$ cat src/rtl/cp0_pkg.sv
// cp0_pkg -- shared definitions for the coprocessor-0 slice.
//   Register numbers, exception codes, SR/Cause field positions and
//   the packed views of SR and Cause as seen by mfc0.
package cp0_pkg;

   // CP0 register numbers
   localparam logic [4:0] REG_COUNT   = 5'd9;
   localparam logic [4:0] REG_COMPARE = 5'd11;
   localparam logic [4:0] REG_SR      = 5'd12;
   localparam logic [4:0] REG_CAUSE   = 5'd13;
   localparam logic [4:0] REG_EPC     = 5'd14;
   localparam logic [4:0] REG_PRID    = 5'd15;

   // Exception codes; INT (0) also means "no synchronous exception"
   typedef enum logic [4:0] {
      EXC_INT  = 5'd0,
      EXC_ADEL = 5'd4,
      EXC_ADES = 5'd5,
      EXC_RI   = 5'd10,
      EXC_OV   = 5'd12
   } exc_code_e;

   // Field positions
   localparam int SR_IM_LSB     = 10;
   localparam int SR_EXL        = 1;
   localparam int SR_IE         = 0;
   localparam int CAUSE_BD      = 31;
   localparam int CAUSE_IP_LSB  = 10;
   localparam int CAUSE_EXC_LSB = 2;

   typedef struct packed {
      logic [5:0] im;
      logic       exl;
      logic       ie;
   } sr_t;

   typedef struct packed {
      logic       bd;
      logic [5:0] ip;
      logic [4:0] exc_code;
   } cause_t;

   // Place SR fields at their architectural bit positions; rest read 0
   function automatic logic [31:0] pack_sr(sr_t s);
      logic [31:0] r;
      r = '0;
      r[SR_IM_LSB +: 6] = s.im;
      r[SR_EXL]         = s.exl;
      r[SR_IE]          = s.ie;
      return r;
   endfunction

   function automatic logic [31:0] pack_cause(cause_t c);
      logic [31:0] r;
      r = '0;
      r[CAUSE_BD]            = c.bd;
      r[CAUSE_IP_LSB +: 6]   = c.ip;
      r[CAUSE_EXC_LSB +: 5]  = c.exc_code;
      return r;
   endfunction

endpackage

$ cat src/rtl/cp0_unit_if.sv
// cp0_unit_if -- pipeline <-> CP0 signal bundle.
//   slave  : CP0 side (consumes M-stage info, produces Dout/EPCOut/HandlerPC/Req)
//   master : pipeline side
interface cp0_unit_if;
   logic [4:0]  RdAddr;
   logic [4:0]  WrAddr;
   logic [31:0] Din;
   logic        WE;
   logic [31:0] VPC;
   logic        BDIn;
   logic [4:0]  ExcCodeIn;
   logic [5:0]  HWInt;
   logic        EXLClr;
   logic [31:0] Dout;
   logic [31:0] EPCOut;
   logic [31:0] HandlerPC;
   logic        Req;

   modport slave (
      input  RdAddr, WrAddr, Din, WE, VPC, BDIn, ExcCodeIn, HWInt, EXLClr,
      output Dout, EPCOut, HandlerPC, Req
   );

   modport master (
      output RdAddr, WrAddr, Din, WE, VPC, BDIn, ExcCodeIn, HWInt, EXLClr,
      input  Dout, EPCOut, HandlerPC, Req
   );
endinterface

$ cat src/rtl/cp0_count_timer.sv
// cp0_count_timer -- Count/Compare timer (built only with CP0_COUNT_EN).
//   clk, reset     : clock, async active-low reset
//   wr_count       : load Count from din instead of incrementing
//   wr_compare     : load Compare from din, clears the pending timer
//   din            : mtc0 write data
//   count, compare : register contents for mfc0
//   timer_pend     : timer interrupt pending (visible in the matching cycle)
module cp0_count_timer (
   input  logic        clk,
   input  logic        reset,
   input  logic        wr_count,
   input  logic        wr_compare,
   input  logic [31:0] din,
   output logic [31:0] count,
   output logic [31:0] compare,
   output logic        timer_pend
);

   logic [31:0] count_q, compare_q;
   logic        pend_q;

   // The match is ORed in combinationally so the request appears in the
   // very cycle Count equals Compare; pend_q holds it afterwards.
   assign timer_pend = pend_q | (count_q == compare_q);
   assign count      = count_q;
   assign compare    = compare_q;

   always_ff @(posedge clk or negedge reset) begin
      if (!reset) begin
         count_q   <= '0;
         compare_q <= '0;
         pend_q    <= 1'b0;
      end else begin
         count_q   <= wr_count ? din : count_q + 32'd1;
         if (wr_compare) compare_q <= din;
         pend_q    <= wr_compare ? 1'b0 : timer_pend;
      end
   end

endmodule

$ cat src/rtl/cp0_unit.sv
// cp0_unit -- M-stage coprocessor 0: SR, Cause, EPC, PRId; mfc0/mtc0/eret;
//             interrupt/exception request generation.
//   clk    : clock, rising edge
//   reset  : asynchronous, active-low
//   bus    : cp0_unit_if.slave (RdAddr/WrAddr/Din/WE, VPC/BDIn/ExcCodeIn,
//            HWInt, EXLClr in; Dout, EPCOut, HandlerPC, Req out)
//   Optional: define CP0_COUNT_EN to add Count(9)/Compare(11) with a timer
//   interrupt merged into HWInt[5].
module cp0_unit
   import cp0_pkg::*;
#(
   parameter logic [31:0] PRID_VALUE = 32'h0000_2023,
   parameter logic [31:0] HANDLER_PC = 32'h0000_4180
) (
   input  logic       clk,
   input  logic       reset,
   cp0_unit_if.slave  bus
);

   sr_t         sr_q;
   cause_t      cause_q;
   logic [31:0] epc_q;

   logic [5:0]  hw_eff;
   logic        int_req, exc_req, req;
   logic        wr_en;

   // A write in the same cycle as a taken exception is discarded
   assign wr_en = bus.WE & ~req;

`ifdef CP0_COUNT_EN
   logic [31:0] count, compare;
   logic        timer_pend;

   cp0_count_timer u_timer (
      .clk        (clk),
      .reset      (reset),
      .wr_count   (wr_en && bus.WrAddr == REG_COUNT),
      .wr_compare (wr_en && bus.WrAddr == REG_COMPARE),
      .din        (bus.Din),
      .count      (count),
      .compare    (compare),
      .timer_pend (timer_pend)
   );

   assign hw_eff = {bus.HWInt[5] | timer_pend, bus.HWInt[4:0]};
`else
   assign hw_eff = bus.HWInt;
`endif

   assign int_req = (|(hw_eff & sr_q.im)) & sr_q.ie & ~sr_q.exl;
   assign exc_req = (bus.ExcCodeIn != EXC_INT) & ~sr_q.exl;
   assign req     = int_req | exc_req;

   assign bus.Req       = req;
   assign bus.EPCOut    = epc_q;
   assign bus.HandlerPC = HANDLER_PC;

   // SR: exception entry sets EXL; otherwise mtc0 first, then eret clears
   // EXL, so an mtc0 to SR together with eret leaves EXL at 0.
   always_ff @(posedge clk or negedge reset) begin
      if (!reset) begin
         sr_q <= '0;
      end else if (req) begin
         sr_q.exl <= 1'b1;
      end else begin
         if (wr_en && bus.WrAddr == REG_SR) begin
            sr_q.im  <= bus.Din[SR_IM_LSB +: 6];
            sr_q.exl <= bus.Din[SR_EXL];
            sr_q.ie  <= bus.Din[SR_IE];
         end
         if (bus.EXLClr) sr_q.exl <= 1'b0;
      end
   end

   // Cause: IP tracks the (merged) interrupt lines every cycle; BD and
   // ExcCode only change on exception entry. Not writable by mtc0.
   always_ff @(posedge clk or negedge reset) begin
      if (!reset) begin
         cause_q <= '0;
      end else begin
         cause_q.ip <= hw_eff;
         if (req) begin
            cause_q.bd       <= bus.BDIn;
            cause_q.exc_code <= int_req ? EXC_INT : bus.ExcCodeIn;
         end
      end
   end

   // EPC: delay-slot instructions restart at the branch (VPC-4, wrapping)
   always_ff @(posedge clk or negedge reset) begin
      if (!reset) begin
         epc_q <= '0;
      end else if (req) begin
         epc_q <= bus.BDIn ? bus.VPC - 32'd4 : bus.VPC;
      end else if (wr_en && bus.WrAddr == REG_EPC) begin
         epc_q <= bus.Din;
      end
   end

   // mfc0 returns pre-edge contents; no write bypass
   always_comb begin
      bus.Dout = '0;
      case (bus.RdAddr)
         REG_SR:      bus.Dout = pack_sr(sr_q);
         REG_CAUSE:   bus.Dout = pack_cause(cause_q);
         REG_EPC:     bus.Dout = epc_q;
         REG_PRID:    bus.Dout = PRID_VALUE;
`ifdef CP0_COUNT_EN
         REG_COUNT:   bus.Dout = count;
         REG_COMPARE: bus.Dout = compare;
`endif
         default:     bus.Dout = '0;
      endcase
   end

endmodule

$ cat src/flat_wrapper.sv
// flat-port wrapper written by rule: the top's interface ports become plain ports
module cp0_unit_flat import cp0_pkg::*;
#(
   parameter logic [31:0] PRID_VALUE = 32'h0000_2023,
   parameter logic [31:0] HANDLER_PC = 32'h0000_4180
)
  (clk, reset, bus_RdAddr, bus_WrAddr, bus_Din, bus_WE, bus_VPC, bus_BDIn, bus_ExcCodeIn, bus_HWInt, bus_EXLClr, bus_Dout, bus_EPCOut, bus_HandlerPC, bus_Req);
  cp0_unit_if bus_i ();
  input  logic clk;
  input  logic reset;
  input wire logic [$bits(bus_i.RdAddr)-1:0] bus_RdAddr;
  input wire logic [$bits(bus_i.WrAddr)-1:0] bus_WrAddr;
  input wire logic [$bits(bus_i.Din)-1:0] bus_Din;
  input wire logic [$bits(bus_i.WE)-1:0] bus_WE;
  input wire logic [$bits(bus_i.VPC)-1:0] bus_VPC;
  input wire logic [$bits(bus_i.BDIn)-1:0] bus_BDIn;
  input wire logic [$bits(bus_i.ExcCodeIn)-1:0] bus_ExcCodeIn;
  input wire logic [$bits(bus_i.HWInt)-1:0] bus_HWInt;
  input wire logic [$bits(bus_i.EXLClr)-1:0] bus_EXLClr;
  output wire logic [$bits(bus_i.Dout)-1:0] bus_Dout;
  output wire logic [$bits(bus_i.EPCOut)-1:0] bus_EPCOut;
  output wire logic [$bits(bus_i.HandlerPC)-1:0] bus_HandlerPC;
  output wire logic [$bits(bus_i.Req)-1:0] bus_Req;
  assign bus_i.RdAddr = bus_RdAddr;
  assign bus_i.WrAddr = bus_WrAddr;
  assign bus_i.Din = bus_Din;
  assign bus_i.WE = bus_WE;
  assign bus_i.VPC = bus_VPC;
  assign bus_i.BDIn = bus_BDIn;
  assign bus_i.ExcCodeIn = bus_ExcCodeIn;
  assign bus_i.HWInt = bus_HWInt;
  assign bus_i.EXLClr = bus_EXLClr;
  assign bus_Dout = bus_i.Dout;
  assign bus_EPCOut = bus_i.EPCOut;
  assign bus_HandlerPC = bus_i.HandlerPC;
  assign bus_Req = bus_i.Req;
  cp0_unit #(.PRID_VALUE(PRID_VALUE), .HANDLER_PC(HANDLER_PC)) u_core (.clk(clk), .reset(reset), .bus(bus_i));
endmodule
$ cat config.mk
export PLATFORM = ihp-sg13g2
export DESIGN_NAME = cp0_unit_flat
export DESIGN_NICKNAME = d
export VERILOG_FILES = /design/src/rtl/cp0_pkg.sv /design/src/rtl/cp0_unit_if.sv /design/src/rtl/cp0_count_timer.sv /design/src/rtl/cp0_unit.sv /design/src/flat_wrapper.sv
export SDC_FILE = /design/constraint.sdc
export NUM_CORES = 1
export LEC_CHECK = 0
export BUFFER_PORTS_ARGS = -buffer_cell sg13g2_buf_4
export CAP_MARGIN = 25
export CORE_MARGIN = 20
export CORE_UTILIZATION = 45
export CTS_CLUSTER_DIAMETER = 200
export DETAILED_ROUTE_END_ITERATION = 16
export GPL_TIMING_DRIVEN = 0
export PLACE_DENSITY = 0.77
export SYNTH_ARGS = -nofsm -noshare
export SYNTH_HDL_FRONTEND = slang
export SYNTH_SLANG_ARGS = --single-unit
$ cat constraint.sdc
create_clock -name clk -period 2.1 [get_ports clk]
set_input_delay 0.105 -clock clk [delete_from_list [all_inputs] [get_ports clk]]
set_output_delay 0.105 -clock clk [all_outputs]
set_load 0.005 [all_outputs]
; After elaboration in Yosys (flattened, before gate mapping)
; Index checks and enable logic that the tools add are counted.
[totals]
register_bits = 52
latch_bits = 0
mem_bits_rw = 0
rom_bits = 0
input_bits = 90
output_inout_bits = 97
word_cells = 37
n_memories = 0
[op_classes]
addsub = 1
mul = 0
div = 0
n_lt_le_gt_ge = 0
n_eq_ne = 6
shifts = 0
muxes = 8
bitwise_logic = 8
reduce_logical = 7
[op_table]
columns = op, count
row1 = 32-bit case mux with 4 select lines, 1
row2 = 32-bit 2-to-1 mux, 3
row3 = 32-bit by 3-bit subtractor with 32-bit output (second input constant), 1
row4 = 5-bit by 4-bit == test with 1-bit output (second input constant), 6
row5 = 6-bit AND, 1
row6 = 6-bit OR reduction, 1
row7 = 5-bit 2-to-1 mux, 1
row8 = 5-bit nonzero test, 1
row9 = 1-bit AND, 4
row10 = 3-bit nonzero test, 1
row11 = 1-bit logical AND, 2
row12 = 1-bit 2-to-1 mux, 2
row13 = 2-bit 2-to-1 mux, 1
row14 = 1-bit inverter, 2
row15 = 2-bit AND reduction, 1
row16 = 2-bit nonzero test, 1
row17 = 1-bit bitwise OR, 1

; Depth between registers and ports, before layout
; Gate-level depths: netlist (run 1).
[logic_depth]
depth_word = 11
ltp_mapped = 7
ltp_nobuf = 5

; Worst setup path after synthesis (run 1)
; Ideal clock, no wire load.
[synth_timing]
path_type = in2reg
startpoint = input bus_VPC[14]
endpoint = register u_core.epc_q[22], in the netlist u_core.bus.EPCOut[22]
setup_ns = 0.118
arrival_time_ns = 0.937
setup_slack_ns = 1.045
stages = 6
path_buffers = 1
path_cell_list = or4_1 -> or4_1 -> buf_4 -> nor4_2 -> xor2_1 -> mux2_1
[synth_via]
elab_chain_cells = 3
[synth_lines]
columns = item, line_no
row1 = from (decl), flat_wrapper.sv:15  ; input wire logic [$bits(bus_i.VPC)-1:0] bus_VPC;
row2 = 32-bit by 3-bit subtractor with 32-bit output, cp0_unit.sv:95  ; epc_q <= bus.BDIn ? bus.VPC - 32'd4 : bus.VPC;
row3 = 32-bit 2-to-1 mux, cp0_unit.sv:95
row4 = 32-bit 2-to-1 mux, cp0_unit.sv:94  ; end else if (req) begin
row5 = to (signal assigned), cp0_unit.sv:95
row6 = to (signal assigned), cp0_unit.sv:97  ; epc_q <= bus.Din;
row7 = to (decl), cp0_unit.sv:22  ; logic [31:0] epc_q;
; Every way passes these cells.
; A chain may end at the register's enable or synchronous reset.

; Worst setup path in the final report (run 1)
[layout_timing]
startpoint = input bus_HWInt[5]
endpoint = register u_core.cause_q[1] (netlist bit)
[layout_via]
elab_chain_cells = 5
word_cells_on_any_way = 6
[layout_lines]
columns = item, line_no
row1 = from (decl), flat_wrapper.sv:18  ; input wire logic [$bits(bus_i.HWInt)-1:0] bus_HWInt;
row2 = 6-bit AND (*), cp0_unit.sv:51  ; assign int_req = (|(hw_eff & sr_q.im)) & sr_q.ie & ~sr_q.exl;
row3 = 6-bit OR reduction (*), cp0_unit.sv:51
row4 = 1-bit AND (*) (2 in a row), cp0_unit.sv:51
row5 = 5-bit 2-to-1 mux / 1-bit bitwise OR (equally long branches), "cp0_unit.sv:85, cp0_unit.sv:53"
row6 = to (decl), cp0_unit.sv:21  ; cause_t cause_q;
; Mark *: on every way between the ends. The rest lies on a longest branch, timed or not.

==> results.sh, run 1 <==
export IMPL_timing_critical_path_to_type="flip-flop"
export IMPL_sequential_power_share=0.547
export IMPL_syn_inst=354
export IMPL_initial_core_util=0.471
export IMPL_unrepaired_setup_endpoints_after_global_routing="false"
export IMPL_largest_net_degree_at_the_start_of_global_routing=9
export IMPL_syn_area_um2=6280
export IMPL_path_cells="dlygate4sd3_1 > buf_4 > a22oi_1 > nand3_1 > a21oi_2 > nor2_1 > buf_4 > buf_1 > buf_4 > buf_1 > mux2_1"
export IMPL_number_of_global_route_vias_before_repair=3522
export IMPL_drv_fanout=0
export IMPL_postSynthRegisterBits=52
export IMPL_ioPinCount=187
export IMPL_hold_viol=0
export IMPL_totalNegativeSetupSlack_ns=0
export IMPL_max_slew_worst_pin_slew_ns=0.375
export IMPL_rows=30
export IMPL_critical_path_slowest_cell="sg13g2_dlygate4sd3_1"
export IMPL_place_hpwl_um=15200
export IMPL_well_tap_count=0
export IMPL_floorplan_die_width_um=158
export IMPL_core_um2=13300
export IMPL_drcViolationCount=0
export IMPL_timing_hold_worst_class="input pin to flip-flop"
export IMPL_die_height_um=158
export IMPL_finalMaxSlewViolations=0
export IMPL_clock_pin_slew_worst_setup_and_hold_paths_ns=0.05
export IMPL_worst_clock_skew_ns=0.00906
export IMPL_clock_tree_htree_level_count=3
export IMPL_num_antenna_cells=0
export IMPL_swShare=0.231
export IMPL_detailedRoute_firstIterationViolations=166
export IMPL_synth_top_area_frac=0.406
export IMPL_synth_top_cells_by_area="sg13g2_dfrbpq_1 (41%), sg13g2_mux2_1 (24%), sg13g2_buf_1 (5.0%), sg13g2_xor2_1 (4.9%), sg13g2_and2_1 (3.3%)"
export IMPL_run_status="completed"
export IMPL_antenna_found_initial=0
export IMPL_timing_worst_setup_path_type="input pin to flip-flop"
export IMPL_wl_metal4_um=367
export IMPL_routed_wl_metal3_um=8040
export IMPL_cell_internal_power_w=0.00298
export IMPL_detail_route_wirelength_metal2_um=9230
export IMPL_max_cap_viols=0
export IMPL_finalSetupViolCount=0
export IMPL_combPwrFrac=0.354
export IMPL_clk_latency_ns=0.23
export IMPL_grt_first_pass_wirelength_um=25800
export IMPL_cts_tree="built"
export IMPL_layout_common_cells="sg13g2_buf_4 (170), sg13g2_mux2_1 (82), sg13g2_buf_1 (67)"
export IMPL_p_clk_frac=0.099
export IMPL_cts_root_buf="sg13g2_buf_4"
export IMPL_cell_family_contributing_the_most_delay_on_the_critical_path="buffers and inverters"
export IMPL_max_clock_freq_mhz=529
export IMPL_leading_cell_type_in_the_layout_fill_and_taps_excluded="sg13g2_buf_4"
export IMPL_via_per_inst=5.45
export IMPL_numPortBuffers=153
export IMPL_fin_total_pwr_w=0.00387
export IMPL_worstSetupStartpointType="input pin"
export IMPL_critical_path_max_stage_delay_ns=0.36
export IMPL_drive_gt1_frac=0.322
export IMPL_synth_area_leader_cell="sg13g2_dfrbpq_1"
export IMPL_avgSynthCellArea_um2=17.7
export IMPL_worst_case_clock_buffer_depth=2
export IMPL_post_cts_resized_instances=0
export IMPL_areaGrowthSynthToFinish_pct=45.6
export IMPL_period_needed_ns=1.89
export IMPL_path_buf_inv=6
export IMPL_drt_pass1_iterations=4
export IMPL_fin_ws_ns=0.211
export IMPL_stdcell_count=580
export IMPL_n_fill_cell=636
export IMPL_detailedPlace_worstSlack_ns=0.308
export IMPL_critical_path_top_cell_by_count="sg13g2_buf_4"
export IMPL_worst_endpoint_required_ns=2.21
export IMPL_route_detailed_wl_per_inst_um=30.4
export IMPL_count_of_warnings_emitted_by_yosys=1
export IMPL_layout_nets=668
export IMPL_synth_seq_area_share=0.406
export IMPL_overall_global_routing_usage=0.0946
export IMPL_cts_buffers_inserted=9
export IMPL_design_die_area_um2=25000
export IMPL_worst_endpoint_arrival_ns=2.00
export IMPL_dr_total_vias=3160
export IMPL_power_ir_vdd_worst_v=0.00768
export IMPL_gp_congestion=0.576
export IMPL_utilization_of_the_core_after_routing=0.686
export IMPL_tritoncts_num_sinks=52
export IMPL_power_switching_w=0.000894
export IMPL_min_period_over_period=0.900
export IMPL_p_leak_nw=340
export IMPL_total_congestion_overflow=0
export IMPL_slew_limit_headroom=0.850
export IMPL_postRouteAntennaNets=0
export IMPL_drt_wl_total_um=17600
export IMPL_powerDensity_nw_per_um2=424
export IMPL_placed_cells_incl_taps=561
export IMPL_worstPathMaxFanout=8
export IMPL_netlist_cell_type_count=35
-- tightest hold or removal path, delay by kind of cell --
kind | cells | cell delay [ns]
buffers and inverters | 1 | 0.06
AO/OA/AOI/OAI | 1 | 0.05
AND/OR/NAND/NOR | 1 | 0.04
-- power by group through the flow --
stage	combinational, W	sequential (W)	clock (W)
final	0.00137	0.00212	0.000384
after CTS	0.00138	0.00212	0.000391
after global routing	0.00147	0.00216	0.000429
after global placement	0.00131	0.00213	0
after floorplan	0.000703	0.00206	0
after detailed placement	0.00137	0.00214	0
-- metal layers --
metal	share of wire	vias to the layer above	global-route usage
Metal4	0.021	0	0
Metal3	0.46	53	0.152
Metal2	0.52	1434	0.236
Metal5	0	-	0
Metal1	-	1673	-
-- state kept, by name, indices dropped and copies added (netlist names) --
signal / count
u_core.cause_q: 12
u_core.sr_q: 8
u_core.bus.EPCOut: 32
-- cells in the mapped netlist (all sizes together) --
| master | count |
|---|---|
| or3 | 2 |
| a22oi | 13 |
| buf | 53 |
| or2 | 4 |
| tiehi | 1 |
| nand2 | 9 |
| xnor2 | 5 |
| nor3 | 11 |
| or4 | 3 |
| a21o | 1 |
| dfrbpq | 52 |
| nor2b | 3 |
| tielo | 1 |
| nor4 | 14 |
| xor2 | 21 |
| a221oi | 1 |
| nand3b | 2 |
| nand3 | 4 |
| o21ai | 10 |
| nand2b | 7 |
| and2 | 23 |
| mux2 | 82 |
| a21oi | 5 |
| nor2 | 20 |
| nand4 | 3 |
| inv | 4 |
-- area by class of cell --
cell class / count / area, µm² / share of cell area
inverter: 4 / 21.8 / 0.00238
multi-input combinational: 243 / 3250 / 0.355
buffer: 53 / 446 / 0.0488
clock buffer: 9 / 131 / 0.0143
clock inverter: 4 / 21.8 / 0.00238
tie: 32 / 232 / 0.0254
sequential: 52 / 2550 / 0.279
timing repair buffer: 183 / 2490 / 0.273
-- per-stage QoR --
| step | instance area [µm²] | hold WS (ns) |
|---|---|---|
| 6_report | 9140 | 0.0530 |
| 5_1_grt | 9140 | 0.0365 |
| 4_1_cts | 9140 | 0.0446 |
| 3_5_place_dp | 8890 | 0.203 |
| 3_3_place_gp | 8720 | 0.201 |
| 2_1_floorplan | 6500 | 0.137 |
-- repair_timing --
item                                   in CTS  in global routing
setup buffers                               0                  0
endpoints found under the hold margin       6                  0
setup endpoints to repair                   0                  0
hold buffers                                6                  0
-- kinds of logic after synthesis --
logic type,synth area share
xor+xnor,0.0601
compound gates,0.0493
mux,0.237
flops,0.406
buf+inv,0.0746
simple gates,0.171
other cells,0.00231
-- final timing paths --
| path | startpoint | end | slack [ns] | depth (start not counted) |
|---|---|---|---|---|
| worst max-delay path | bus_HWInt[5] | u_core.cause_q[1] | 0.21 | 11 |
| worst min-delay path | bus_ExcCodeIn[4] | u_core.cause_q[4] | 0.05 | 3 |
| worst max register to register | u_core.sr_q[7] | u_core.cause_q[1] | 0.32 | 9 |
| worst min register to register | u_core.cause_q[4] | u_core.cause_q[4] | 0.31 | 2 |
| max in group asynchronous | reset | u_core.cause_q[6] | 1.28 | 4 |
| min in group asynchronous | reset | u_core.sr_q[6] | 0.25 | 2 |
No activity file was read; power rests on OpenSTA's default activity.
==> run 2, diff against run 1 <==
--- a/config.mk
+++ b/config.mk
@@ -5,6 +5,7 @@
 export SDC_FILE = /design/constraint.sdc
 export NUM_CORES = 1
 export LEC_CHECK = 0
+export ABC_AREA = 1
 export BUFFER_PORTS_ARGS = -buffer_cell sg13g2_buf_4
 export CAP_MARGIN = 25
 export CORE_MARGIN = 20
@@ -12,6 +13,7 @@
 export CTS_CLUSTER_DIAMETER = 200
 export DETAILED_ROUTE_END_ITERATION = 16
 export GPL_TIMING_DRIVEN = 0
+export HOLD_SLACK_MARGIN = 0.12
 export PLACE_DENSITY = 0.77
 export SYNTH_ARGS = -nofsm -noshare
 export SYNTH_HDL_FRONTEND = slang
==> results.sh, run 2 <==
export IMPL_run_status="completed"
export IMPL_synth_top_cells_by_area="sg13g2_dfrbpq_1 (41%), sg13g2_nand2_1 (11%), sg13g2_o21ai_1 (7.8%), sg13g2_nand3_1 (5.8%), sg13g2_buf_1 (5.1%)"
export IMPL_max_cap_viols=0
export IMPL_yosysMostFrequentCell="sg13g2_nand2_1"
export IMPL_worst_case_clock_buffer_depth=2
export IMPL_drv_fanout=0
export IMPL_global_route_usage_metal3=0.181
export IMPL_worstPathMaxFanout=8
export IMPL_timing_worst_setup_path_type="input pin to flip-flop"
export IMPL_cts_tree="built"
export IMPL_clock_tree_htree_level_count=3
export IMPL_route_detailed_wl_per_inst_um=26.7
export IMPL_place_hpwl_um=17000
export IMPL_cts_buffers_inserted=9
export IMPL_tritoncts_num_sinks=52
export IMPL_finalMaxSlewViolations=0
export IMPL_areaGrowthSynthToFinish_pct=53.3
export IMPL_drt_pass1_iterations=5
export IMPL_period_needed_ns=1.77
export IMPL_stdcell_count=751
export IMPL_synth_top_area_frac=0.407
export IMPL_overall_global_routing_usage=0.109
export IMPL_regArea_um2=2550
export IMPL_synth_area_leader_cell="sg13g2_dfrbpq_1"
export IMPL_power_ir_vdd_worst_v=0.00871
export IMPL_max_clock_freq_mhz=564
export IMPL_via_per_inst=5.38
export IMPL_layout_nets=839
export IMPL_postSynthRegisterBits=52
export IMPL_grt_util_metal2=0.265
export IMPL_multi_input_area_um2=3020
export IMPL_yosys_most_used_dff="sg13g2_dfrbpq_1"
export IMPL_drcViolationCount=0
export IMPL_utilization_of_the_core_after_routing=0.720
export IMPL_worstSetupStartpointType="input pin"
export IMPL_routed_wl_metal3_um=9280
export IMPL_grt_busiest_layer="Metal2"
export IMPL_detail_route_wirelength_metal2_um=10100
export IMPL_grt_metal4_usage=0.000559
export IMPL_ioPinCount=187
export IMPL_num_antenna_cells=0
export IMPL_worst_endpoint_required_ns=2.21
export IMPL_totalNegativeSetupSlack_ns=0
export IMPL_largest_net_degree_at_the_start_of_global_routing=9
export IMPL_wl_metal4_um=673
export IMPL_slew_limit_headroom=0.901
export IMPL_grt_first_pass_wirelength_um=30000
export IMPL_layout_common_cells="sg13g2_buf_4 (166), sg13g2_nand2_1 (92), sg13g2_buf_1 (71)"
export IMPL_max_slew_worst_pin_slew_ns=0.247
export IMPL_die_height_um=158
export IMPL_powerDensity_nw_per_um2=419
export IMPL_leading_cell_type_in_the_layout_fill_and_taps_excluded="sg13g2_buf_4"
export IMPL_total_congestion_overflow=0
export IMPL_synth_seq_area_share=0.407
export IMPL_drive_gt1_frac=0.250
export IMPL_fin_worst_hold_slack_ns=0.123
export IMPL_syn_inst=494
export IMPL_max_ffs_per_register=32
export IMPL_hold_viol=0
export IMPL_design_die_area_um2=25000
export IMPL_gp_congestion=0.599
export IMPL_detailedRoute_firstIterationViolations=236
export IMPL_unrepaired_setup_endpoints_after_global_routing="false"
export IMPL_antenna_found_initial=0
export IMPL_timing_hold_worst_class="input pin to flip-flop"
export IMPL_syn_area_um2=6270
export IMPL_postRouteAntennaNets=0
export IMPL_count_of_warnings_emitted_by_yosys=1
export IMPL_avgSynthCellArea_um2=12.7
export IMPL_n_fill_cell=633
export IMPL_dr_total_vias=4041
export IMPL_finalSetupViolCount=0
export IMPL_worst_clock_skew_ns=0.00919
export IMPL_clk_latency_ns=0.23
export IMPL_placed_cells_incl_taps=705
export IMPL_well_tap_count=0
export IMPL_initial_core_util=0.470
export IMPL_rows=30
export IMPL_yosys_top_cells_count="sg13g2_nand2_1 (92), sg13g2_o21ai_1 (54), sg13g2_dfrbpq_1 (52), sg13g2_inv_1 (47), sg13g2_buf_1 (44)"
export IMPL_number_of_global_route_vias_before_repair=4209
export IMPL_drt_wl_total_um=20000
export IMPL_clock_pin_slew_worst_setup_and_hold_paths_ns=0.06
export IMPL_numPortBuffers=154
export IMPL_worst_endpoint_arrival_ns=1.88
export IMPL_fin_total_pwr_w=0.00402
export IMPL_cts_root_buf="sg13g2_buf_4"
export IMPL_netlist_cell_type_count=30
export IMPL_cts_post_setup_buffers_inserted=0
export IMPL_floorplan_die_width_um=158
export IMPL_core_um2=13300
export IMPL_min_period_over_period=0.844
export IMPL_timing_critical_path_to_type="flip-flop"
export IMPL_p_leak_nw=314
-- run 2: layout make-up --
type | count | share of cell area
plain buffers | 53 | 0.0434
tie cells | 32 | 0.0242
flip-flops and latches | 52 | 0.265
clock buffers | 9 | 0.0136
multi-input cells | 339 | 0.315
repair buffers | 214 | 0.309
clock inverters | 4 | 0.00227
inverters | 48 | 0.0274
-- run 2: stage by stage --
step	instance area, µm²	setup slack [ns]
final	9610	0.328
after global routing	9610	0.216
after CTS	9590	0.330
after detailed placement	8910	0.436
after global placement	8720	0.775
after floorplan	6480	1.00
-- run 2: worst max-delay path, stage by stage --
cell	delay [ns]
sg13g2_dlygate4sd3_1	0.35
sg13g2_buf_4	0.09
sg13g2_nand2_1	0.05
sg13g2_nand3_1	0.05
sg13g2_o21ai_1	0.06
sg13g2_buf_2	0.12
sg13g2_nand2_2	0.08
sg13g2_buf_4	0.11
sg13g2_buf_1	0.18
sg13g2_buf_4	0.16
sg13g2_buf_1	0.18
sg13g2_nand3_1	0.20
sg13g2_o21ai_1	0.08
sg13g2_o21ai_1	0.06
-- run 2: what timing repair did --
action / in CTS / in global routing
endpoints found under the hold margin: 37 / 1
setup endpoints to repair: 0 / 0
gates resized for setup: 0 / 0
hold buffers: 32 / 1
-- run 2: final timing paths --
| kind | start | endpoint | slack (ns) | depth (start not counted) |
|---|---|---|---|---|
| worst max-delay path | bus_HWInt[1] | u_core.bus.EPCOut[7] | 0.33 | 14 |
| worst min-delay path | bus_VPC[18] | u_core.bus.EPCOut[18] | 0.12 | 4 |
| worst max register to register | u_core.sr_q[3] | u_core.bus.EPCOut[7] | 0.43 | 12 |
| worst min register to register | u_core.cause_q[3] | u_core.cause_q[3] | 0.30 | 2 |
| max in group asynchronous | reset | u_core.bus.EPCOut[11] | 1.23 | 4 |
| min in group asynchronous | reset | u_core.bus.EPCOut[28] | 0.20 | 2 |
-- run 2: cell families after synthesis --
| kind of cell | after synthesis | share of synthesized area |
|---|---|---|
| AND/OR/NAND/NOR | 240 | 0.323 |
| buffers and inverters | 101 | 0.109 |
| AO/OA/AOI/OAI | 90 | 0.136 |
| flip-flops | 52 | 0.407 |
| multiplexers | 5 | 0.0145 |
| XOR/XNOR | 4 | 0.00927 |
| other | 2 | 0.00232 |
-- run 2: layer usage --
metal,up-vias,share of wire
Metal5,-,0.00025
Metal2,1807,0.50
Metal3,129,0.46
Metal1,2103,-
Metal4,2,0.034
-- run 2: power by group --
group | internal [W] | switching (W)
Clock | 0.000164 | 0.000223
Sequential | 0.00190 | 0.000193
Combinational | 0.000798 | 0.000742
Total | 0.00286 | 0.00116
==> run 3, diff against run 2 <==
--- a/config.mk
+++ b/config.mk
@@ -9,12 +9,12 @@
 export BUFFER_PORTS_ARGS = -buffer_cell sg13g2_buf_4
 export CAP_MARGIN = 25
 export CORE_MARGIN = 20
-export CORE_UTILIZATION = 45
+export CORE_UTILIZATION = 44
 export CTS_CLUSTER_DIAMETER = 200
 export DETAILED_ROUTE_END_ITERATION = 16
 export GPL_TIMING_DRIVEN = 0
 export HOLD_SLACK_MARGIN = 0.12
-export PLACE_DENSITY = 0.77
+export PLACE_DENSITY = 0.78
 export SYNTH_ARGS = -nofsm -noshare
 export SYNTH_HDL_FRONTEND = slang
 export SYNTH_SLANG_ARGS = --single-unit
==> constraint.sdc (replaced) <==
create_clock -name clk -period 1.6 [get_ports clk]
set_input_delay 0.08 -clock clk [delete_from_list [all_inputs] [get_ports clk]]
set_output_delay 0.08 -clock clk [all_outputs]
set_load 0.005 [all_outputs]
==> results.sh, run 3 (same netlist as run 2, synthesis figures left out) <==
export IMPL_areaGrowthSynthToFinish_pct=59.7
export IMPL_path_buf_inv=2
export IMPL_antenna_found_initial=0
export IMPL_path_cells="dlygate4sd3_1 > buf_4 > nor2_1 > nor2b_1 > nand3_1 > nor3_1 > nand4_1 > nand2b_1 > nand3_1 > nand2_1"
export IMPL_place_area_um2=8920
export IMPL_routed_wl_metal3_um=9750
export IMPL_layout_nets=862
export IMPL_max_cap_viols=0
export IMPL_via_per_inst=5.59
export IMPL_drv_fanout=0
export IMPL_period_needed_ns=1.49
export IMPL_fin_worst_hold_slack_ns=0.128
export IMPL_finalMaxSlewViolations=0
export IMPL_detailedRoute_firstIterationViolations=331
export IMPL_run_status="completed"
export IMPL_sequential_power_share=0.506
export IMPL_drive_gt1_frac=0.256
export IMPL_cts_root_buf="sg13g2_buf_4"
export IMPL_cell_family_contributing_the_most_delay_on_the_critical_path="simple AND/OR/NAND/NOR gates"
export IMPL_p_leak_nw=308
export IMPL_max_ffs_per_register=32
export IMPL_dr_total_vias=4323
export IMPL_clk_latency_ns=0.24
export IMPL_route_top_layer_used="Metal5"
export IMPL_critical_path_max_stage_delay_ns=0.37
export IMPL_p_clk_frac=0.097
export IMPL_initial_core_util=0.464
export IMPL_die_height_um=159
export IMPL_timing_critical_path_to_type="flip-flop"
export IMPL_core_um2=13500
export IMPL_drcViolationCount=0
export IMPL_finalSetupViolCount=0
export IMPL_route_detailed_wl_per_inst_um=28.4
export IMPL_powerDensity_nw_per_um2=544
export IMPL_cell_internal_power_w=0.00383
export IMPL_drt_wl_total_um=22000
export IMPL_max_clock_freq_mhz=672
export IMPL_overall_global_routing_usage=0.117
export IMPL_timing_worst_setup_path_type="input pin to flip-flop"
export IMPL_combPwrFrac=0.397
export IMPL_power_switching_w=0.00161
export IMPL_grt_first_pass_wirelength_um=33100
export IMPL_worst_case_clock_buffer_depth=2
export IMPL_well_tap_count=0
export IMPL_critical_path_top_cell_by_count="sg13g2_nand3_1"
export IMPL_clock_tree_htree_level_count=3
export IMPL_clock_pin_slew_worst_setup_and_hold_paths_ns=0.06
export IMPL_numPortBuffers=154
export IMPL_number_of_global_route_vias_before_repair=4416
export IMPL_drt_pass1_iterations=4
export IMPL_worst_endpoint_arrival_ns=1.61
export IMPL_cts_tree="built"
export IMPL_rows=30
export IMPL_placed_cells_incl_taps=706
export IMPL_place_hpwl_um=17300
export IMPL_num_antenna_cells=0
export IMPL_layout_common_cells="sg13g2_buf_4 (170), sg13g2_nand2_1 (92), sg13g2_buf_1 (64)"
export IMPL_critical_path_slowest_cell="sg13g2_dlygate4sd3_1"
export IMPL_detail_route_wirelength_metal2_um=11100
export IMPL_largest_net_degree_at_the_start_of_global_routing=9
export IMPL_worst_endpoint_required_ns=1.72
export IMPL_postRouteAntennaNets=0
export IMPL_slew_limit_headroom=0.893
export IMPL_tritoncts_num_sinks=52
export IMPL_cts_buffers_inserted=9
export IMPL_worstSetupStartpointType="input pin"
export IMPL_hold_viol=0
export IMPL_floorplan_die_width_um=159
export IMPL_design_die_area_um2=25400
export IMPL_total_congestion_overflow=0
export IMPL_ioPinCount=187
export IMPL_wl_metal4_um=1150
export IMPL_totalNegativeSetupSlack_ns=0
export IMPL_swShare=0.296
export IMPL_final_design_area_no_fill_um2=10000
export IMPL_leading_cell_type_in_the_layout_fill_and_taps_excluded="sg13g2_buf_4"
export IMPL_max_slew_worst_pin_slew_ns=0.268
export IMPL_worstPathMaxFanout=4
export IMPL_unrepaired_setup_endpoints_after_global_routing="false"
export IMPL_gp_congestion=0.612
export IMPL_power_ir_vdd_worst_v=0.0128
export IMPL_stdcell_count=774
export IMPL_min_period_over_period=0.930
export IMPL_worst_clock_skew_ns=0.0105
export IMPL_timing_hold_worst_class="input pin to flip-flop"
export IMPL_utilization_of_the_core_after_routing=0.741
-- run 3: cell types whose count changed in the layout (fill, tap and decap cells not counted) --
cell / previous run / this run
sg13g2_inv_2: 1 / 2
sg13g2_buf_2: 6 / 11
sg13g2_buf_1: 71 / 64
sg13g2_inv_1: 51 / 50
sg13g2_buf_4: 166 / 170
sg13g2_dlygate4sd3_1: 33 / 54
-- run 3: final cells by class --
type	count	area [µm²]
inverter	48	265
clock inverter	4	21.8
tie	32	232
multi-input combinational	339	3020
sequential	52	2550
buffer	53	425
timing repair buffer	237	3360
fill	612	3500
clock buffer	9	131
-- run 3: timing repair --
item,4_1_cts,5_1_grt
gates resized for setup,4,10
hold endpoints to repair,50,1
hold buffers,53,1
pin swaps,1,0
setup endpoints to repair,17,31
setup buffers,0,1
-- run 3: tightest hold or removal path: cells and delay by family --
kind	cells	cell delay [ns]
buf+inv	2	0.10
compound gates	2	0.09
simple gates	1	0.07
-- run 3: per-stage QoR --
stage,total power [W],worst slack [ns]
finish,0.00544,0.111
global route,0.00573,0.000359
CTS,0.00537,0.0149
detailed placement,0.00475,-0.0729
global placement,0.00460,0.269
floorplan,0.00361,0.502
-- run 3: path summary, 6_finish.rpt --
path,cells after the start,slack (ns),startpoint,endpoint
setup reg to reg,10,0.12,u_core.sr_q[2],u_core.bus.EPCOut[12]
hold / removal,5,0.13,bus_VPC[19],u_core.bus.EPCOut[19]
setup / recovery,10,0.11,bus_VPC[6],u_core.bus.EPCOut[31]
hold reg to reg,2,0.31,u_core.sr_q[0],u_core.sr_q[0]
min in group asynchronous,2,0.21,reset,u_core.bus.EPCOut[25]
max in group asynchronous,4,0.80,reset,u_core.cause_q[9]
-- run 3: power groups by stage --
stage                     Sequential [W]  Combinational (W)  Clock [W]
after floorplan                  0.00269           0.000915          0
after global placement           0.00275            0.00185          0
after detailed placement         0.00277            0.00198          0
after CTS                        0.00275            0.00209   0.000524
after global routing             0.00280            0.00236   0.000567
final                            0.00275            0.00216   0.000526
-- run 3: layer usage --
layer / vias up / track usage
Metal5: - / 0
Metal4: 2 / 0.00854
Metal3: 169 / 0.180
Metal2: 2004 / 0.291
Metal1: 2148 / -
